===== src/rtl/param_ring_fifo.sv =====
`default_nettype none
// ============================================================================
// Module   : param_ring_fifo
// Purpose  : Parametrised FWFT ring-buffer FIFO with status and sticky errors.
// Revision : 1.0
// ============================================================================
module param_ring_fifo #(
   parameter int WIDTH       = 8,
   parameter int DEPTH       = 16,
   parameter int AFULL_LEVEL = DEPTH - 2,
   localparam int CNT_W      = $clog2(DEPTH + 1)
) (
   input  logic             clk,
   input  logic             rst_n,
   input  logic [WIDTH-1:0] din,
   input  logic             write_en,
   input  logic             read_en,
   input  logic             flush,
   input  logic             clear_err,
   output logic [WIDTH-1:0] dout,
   output logic             available,
   output logic             full,
   output logic             almost_full,
   output logic [CNT_W-1:0] count,
   output logic             overflow,
   output logic             underflow
);

   localparam int               PTR_W    = $clog2(DEPTH);
   localparam logic [PTR_W-1:0] LAST_PTR = PTR_W'(DEPTH - 1);
   localparam logic [CNT_W-1:0] DEPTH_C  = CNT_W'(DEPTH);
   localparam logic [CNT_W-1:0] AFULL_C  = CNT_W'(AFULL_LEVEL);

   if (DEPTH < 2 || AFULL_LEVEL < 1 || AFULL_LEVEL > DEPTH) begin : g_param_check
      $error("param_ring_fifo: DEPTH must be >= 2 and AFULL_LEVEL within 1..DEPTH");
   end

   // Explicit wrap so non-power-of-two depths work.
   function automatic logic [PTR_W-1:0] ptr_inc(input logic [PTR_W-1:0] p);
      ptr_inc = (p == LAST_PTR) ? '0 : p + 1'b1;
   endfunction

   logic [WIDTH-1:0] mem [0:DEPTH-1];
   logic [PTR_W-1:0] wr_ptr;
   logic [PTR_W-1:0] rd_ptr;
   logic             rd_ok;
   logic             wr_ok;
   logic             ovf_set;
   logic             unf_set;

   assign rd_ok   = read_en & (count != '0);
   assign wr_ok   = write_en & ((count != DEPTH_C) | rd_ok);
   // A flush swallows that cycle's requests, so they cannot raise errors either.
   assign ovf_set = write_en & ~wr_ok & ~flush;
   assign unf_set = read_en & ~rd_ok & ~flush;

   always_ff @(posedge clk or negedge rst_n) begin
      if (!rst_n) begin
         wr_ptr    <= '0;
         rd_ptr    <= '0;
         count     <= '0;
         overflow  <= 1'b0;
         underflow <= 1'b0;
      end else begin
         if (flush) begin
            wr_ptr <= '0;
            rd_ptr <= '0;
            count  <= '0;
         end else begin
            if (wr_ok) wr_ptr <= ptr_inc(wr_ptr);
            if (rd_ok) rd_ptr <= ptr_inc(rd_ptr);
            if (wr_ok && !rd_ok)
               count <= count + 1'b1;
            else if (rd_ok && !wr_ok)
               count <= count - 1'b1;
         end
         overflow  <= (overflow & ~clear_err) | ovf_set;
         underflow <= (underflow & ~clear_err) | unf_set;
      end
   end

   always_ff @(posedge clk) begin
      if (wr_ok && !flush)
         mem[wr_ptr] <= din;
   end

   assign available   = (count != '0);
   assign full        = (count == DEPTH_C);
   assign almost_full = (count >= AFULL_C);
   assign dout        = available ? mem[rd_ptr] : '0;

endmodule
`default_nettype wire


===== config.mk =====
export PLATFORM = asap7
export DESIGN_NAME = param_ring_fifo
export DESIGN_NICKNAME = d
export VERILOG_FILES = /design/src/rtl/param_ring_fifo.sv
export SDC_FILE = /design/constraint.sdc
export NUM_CORES = 1
export LEC_CHECK = 0
export ABC_AREA = 1
export BUFFER_PORTS_ARGS = -buffer_cell BUFx2_ASAP7_75t_R
export CAP_MARGIN = 25
export CORE_MARGIN = 0.75
export CORE_UTILIZATION = 40
export CORNER = TC
export DETAILED_ROUTE_END_ITERATION = 10
export MAX_ROUTING_LAYER = M5
export PLACE_DENSITY = 0.66
export SLEW_MARGIN = 10
export SYNTH_ARGS = -nofsm -noshare
export SYNTH_HDL_FRONTEND = slang
export SYNTH_SLANG_ARGS = --single-unit

===== constraint.sdc =====
# times in ps, capacitances in fF
create_clock -name clk -period 378 [get_ports clk]
set_input_delay 56.7 -clock clk [delete_from_list [all_inputs] [get_ports clk]]
set_output_delay 56.7 -clock clk [all_outputs]
set_load 2 [all_outputs]

# Word level (Yosys, flattened, before mapping)

Memories as Yosys holds them, arrays and structs flattened.
Index checks and enable logic that the tools add are counted.

Word-level logic and storage cells: 52
RAM bits: 128
Register bits after elaboration: 15
Output and inout port bits: 18
Memories kept: 1
Bits of input ports: 14

Memory list:

| name | words | width | read ports | clocked after Yosys merged registers in | write ports | RTL line | source |
|---|---|---|---|---|---|---|---|
| mem  | 16    | 8     | 1          | 0                                       | 1           | 43       | `logic [WIDTH-1:0] mem [0:DEPTH-1];` |

Reduce and logical (&&, ||, !) cells: 10
Equality and inequality tests: 4
$lt $le $gt $ge: 1
Mux-type cells: 12
$add $sub $neg: 4
Bitwise logic cells: 15

Operators with widths:

| operator              | number |
|---|---|
| $mux W4               | 6 |
| $mux W5               | 3 |
| $add A4 B1 Y4 const B | 2 |
| $and A1 B1 Y1         | 8 |
| $eq A4 B4 Y1 const B  | 2 |
| $mux W8               | 1 |
| $add A5 B1 Y5 const B | 1 |
| $eq A5 B5 Y1 const B  | 1 |
| $ge A5 B4 Y1 const B  | 1 |
| $ne A5 B5 Y1 const B  | 1 |
| $reduce_bool A5 Y1    | 1 |
| $sub A5 B1 Y5 const B | 1 |
| $not A1 Y1            | 4 |
| $reduce_bool A2 Y1    | 2 |
| $logic_and A1 B1 Y1   | 3 |
| $logic_not A1 Y1      | 3 |
| $or A1 B1 Y1          | 3 |
| $reduce_bool A3 Y1    | 1 |
| $mux W1               | 2 |

# Logic depth before layout (Yosys ltp)

Depth in word-level cells: 9
Depth in mapped cells: 10
Depth with buffers taken out: 10

# Worst setup path after synthesis

Ideal clock, no wire load.

Kind: reg2reg
From: reg count[0]
To: reg count[3]
Stages on the path, launching flop included: 10
Clock period less this slack: 368.2 ps
Required time: 358.7 ps
Buffers on the path: 0
Setup slack: 9.8 ps
Setup time: 19.3 ps
Data arrival time: 348.9 ps
Cells stage by stage: DFFASRHQNx1 > NAND2x1 > NOR2x2 > AOI21x1 > NOR2x1 > FAx1 > FAx1 > XOR2x2 > XOR2x2 > AO21x1

Longest elaborated chain between the ends: 7
Elaborated cells between the ends (all ways): 15
Classes of those cells: add/sub (2); eq/ne (1); mux (3); bitwise (3); reduce/logical (6)

Ends and longest elaborated chain:

| element                                               | RTL line | source |
|---|---|---|
| start: declaration                                    | 24       | `output logic [CNT_W-1:0] count,` |
| start signal: assignment                              | 73       | `count <= count + 1'b1;` |
| start signal: assignment                              | 75       | `count <= count - 1'b1;` |
| branches (longest 7 deep; another with $sub A5 B1 Y5) | --       |  |

Parallel ways; which one is timed is not known. The select of a mux whose other input is x is not followed.
A chain may end at the register's enable or synchronous reset.

# Worst setup path in the final report

From: reg rd_ptr[0]
To: out dout[4]

Longest elaborated chain between the ends: 2

Ends and longest elaborated chain:

| element                  | RTL line | source |
|---|---|---|
| start: declaration       | 45       | `logic [PTR_W-1:0] rd_ptr;` |
| start signal: assignment | 71       | `if (rd_ok) rd_ptr <= ptr_inc(rd_ptr);` |
| $mem_v2 Z16 W8           | --       |  |
| $mux W8                  | 90       | `assign dout = available ? mem[rd_ptr] : '0;` |
| end: declaration         | 20       | `output logic [WIDTH-1:0] dout,` |

Every way passes these cells.

==> reports/metrics.csv <==
stage;metric;value;unit
routing;detail_route.first_pass.iterations;4;
timing;whs;4.04;ps
placement;buffer_ports.inserted;31;
setup_path;worst_setup_path_end_kind;output pin;
job;drv.max_cap_violation_count;0;
synthesis;async_set_reset_flop_share_out_of_synthesis;10.5;%
setup_path;r2r.worst_path.cells;10;
clocking;tritoncts.num_buffers;17;
power_and_ir_drop;power_density;13800;nW/µm²
setup_path;critical_path.reg2reg.endpoint;count[3];
floorplanning;initial_utilization;40.7;%
setup_path;rr_startpoint;count[2];
synthesis;yosys_warnings;1;
timing;fin_skew;5.32;ps
synthesis;synth_common_cells;AO21x1, DFFHQNx1, OA21x2, AND4x1, NOR2x2;
synthesis;leading_cell_types_by_total_area_after_synthesis;DFFHQNx1, AO21x1, OA21x2;
setup_path;path_class;flip-flop to output pin;
routing;drcViolationCount;0;
synthesis;syn-cell-area;116;µm²
floorplanning;design.core.area;285;µm²
synthesis;synth-main-ff-cell;DFFHQNx1;
finish;regArea;43.0;µm²
worst_hold_path;worst_hold_path.endpoint;overflow;
clocking;clk_pin_slew_worst_paths;16;ps
synthesis;seq_area_frac_synth;37.1;%
floorplanning;floorplan.rows;62;
clocking;clock-root-buffer;BUFx4;
finish;multi_input_area;63.5;µm²
setup_path;crit_path_start_kind;flip-flop;
finish;antenna_cells_inserted;0;
grt;grt_util_m3;18.6;%
finish;filler_cell_count;1377;
floorplanning;io-pin-count;32;
clocking;max_clock_buf_depth;2;
clocking;cts-htree-levels;4;
synthesis;share_of_yosys_cell_area_claimed_by_the_top_area_cell_type;32.2;%
synthesis;syn_avg_cell_area;0.129;µm²
grt;pin_count_of_the_biggest_net_entering_global_routing;66;
synthesis;synth_seq_cells;143;
timing;setup_tns;-277;ps
routing;wl_per_cell;2.49;µm
grt;m2_usage;23.4;%
routing;totalWireLength;2640;µm
routing;vias;8282;
timing;finalCritPeriodShare;110;%
timing;finalSetupViolCount;8;
timing;max_freq;2.40;GHz
clocking;cts_tree;built;
finish;layout-drive-gt1-share;34.2;%
synthesis;netlist-cell-type-count;28;
placement;placement.cell_area;118;µm²
timing;worst-slew-pin-transition;213;ps
setup_path;cp_max_fo;11;
finish;stdcell_area;126;µm²
placement;worst_setup_timing_slack_at_the_placement_stage;16.4;ps
placement;post-dp-hpwl;1520;µm
timing;layout_min_cycle_time;416;ps
grt;gr-max-usage-layer;M2;
synthesis;cells_after_synth;898;
floorplanning;dieWidth;18.5;µm
setup_path;critical_path_arrival;359;ps
grt;grt_overflow_total;0;
timing;finalWorstSetupSlack;-38.1;ps
floorplanning;die_area;343;µm²
clocking;clock_sinks;143;
timing;report.final.hold_viol_count;0;
routing;vias_per_cell;7.82;
grt;globalRouteTotalUtil;12.2;%
synthesis;synthMostInstantiatedCell;AO21x1;
power_and_ir_drop;power.leakage;120;nW
worst_hold_path;worst_hold_path_type;primary input to flip-flop;
routing;antenna_left;0;
finish;final_nets;938;
clocking;clock_latency;84;ps
worst_hold_path;hold_path.startpoint;write_en;
grt;first_global_vias;7268;
placement;gp_congestion;0.582;
worst_hold_path;worst_hold_stages;2;
power_and_ir_drop;worst_ir_drop_vdd;3.84;mV
timing;grt_setup_unrepaired;yes;
grt;grt.m4_usage;2.35;%
routing;drt_iter0_markers;258;
synthesis;synth_top_cell_by_area;DFFHQNx1;
grt;wire_length_of_the_first_global_routing_pass;4040;µm
timing;pins_over_their_slew_limit;0;
outcome;run_status;finished with violations;
setup_path;cp_data_required_time;321;ps
timing;slew-limit-headroom;33.6;%
outcome;failing_checks;setup timing;
finish;layout-area-overhead-vs-synth;8.95;%
setup_path;setup.reg_to_reg.worst_slack;15;ps
floorplanning;die_h;18.5;µm
finish;final_core_util;44.4;%
per-stage QoR:
step | power [mW] | std cells
floorplan | 1.13 | 912
global placement | 1.24 | 1010
detailed placement | 1.24 | 1010
CTS | 1.74 | 1054
global route | 1.79 | 1059
finish | 1.74 | 1059
registers in the layout, summed over array words and instances (netlist names):
signal     flops
mem          128
count          5
rd_ptr         4
wr_ptr         4
overflow       1
underflow      1
per-layer routing:
metal / vias up / routed length (µm)
M7: - / 0
M5: 0 / 33
M3: 428 / 1300
M1: 3145 / -
M6: 0 / 0
M4: 46 / 251
M2: 4663 / 1060
placed cells by master, fill, tap and decap left out:
cell / instances
AND2x2: 7
CKINVDCx5p33: 2
TIEHIx1: 15
NOR2x2: 62
FAx1: 2
INVx3: 4
BUFx10: 17
AND3x1: 7
AO22x1: 2
NOR3x1: 2
BUFx4f: 2
NAND2x2: 14
BUFx24: 2
OA211x2: 1
INVx6: 2
AOI21x1: 14
NOR2x1: 49
OA21x2: 123
BUFx12f: 3
DFFHQNx1: 128
OAI21x1: 4
INVx5: 4
XOR2x2: 2
BUFx4: 3
BUFx3: 28
INVx1: 42
NAND2x1: 53
AND4x1: 96
BUFx2: 35
AO21x1: 181
BUFx6f: 8
AO32x1: 4
DFFASRHQNx1: 15
OR3x1: 1
CKINVDCx6p67: 1
worst max-delay path, cell delays in order (launching register included):
cell and delay [ps]:
DFFASRHQNx1 75, INVx3 31, BUFx12f 27, AO21x1 25, AO21x1 22, AO21x1 24
AO21x1 24, AOI21x1 16, BUFx3 25
timing repair:
action                                 4_1_cts  5_1_grt
pin swaps                                    1        4
endpoints found under the hold margin       22        9
resized for setup                           22        2
setup buffers                                1        0
hold buffers                                 6        5
setup endpoints to repair                    8        8
gates cloned                                 5        0
power by group:
| part | internal (mW) | leakage [nW] | switching, mW |
|---|---|---|---|
| Clock | 0.262 | 8.02 | 0.203 |
| Combinational | 0.323 | 82.5 | 0.377 |
| Sequential | 0.538 | 29.9 | 0.0362 |
worst max-delay path by stage:
stage	from	endpoint	cells after the start
floorplan	count[0]	count[3]	9
global placement	count[2]	count[3]	10
detailed placement	count[2]	count[3]	10
CTS	rd_ptr[0]	dout[5]	7
global route	rd_ptr[0]	dout[4]	7
finish	rd_ptr[0]	dout[4]	8
layout make-up:
type | count | share of cell area, %
clock inverters | 11 | 1.37
multi-input cells | 624 | 50.2
inverters | 44 | 1.60
well taps | 124 | 2.86
repair buffers | 77 | 5.86
flip-flops and latches | 143 | 34.0
tie cells | 15 | 0.519
clock buffers | 21 | 3.51
cells by family after synthesis:
kind of cell / after synthesis / share of synthesized area [%]
flops: 143 / 37.1
simple gates: 291 / 27.1
xor+xnor: 2 / 0.277
other cells: 1 / 0.0377
buf+inv: 130 / 8.14
compound gates: 329 / 27.0
fa+ha+maj: 2 / 0.352
Note: power is estimated with default switching activity, not from simulation.
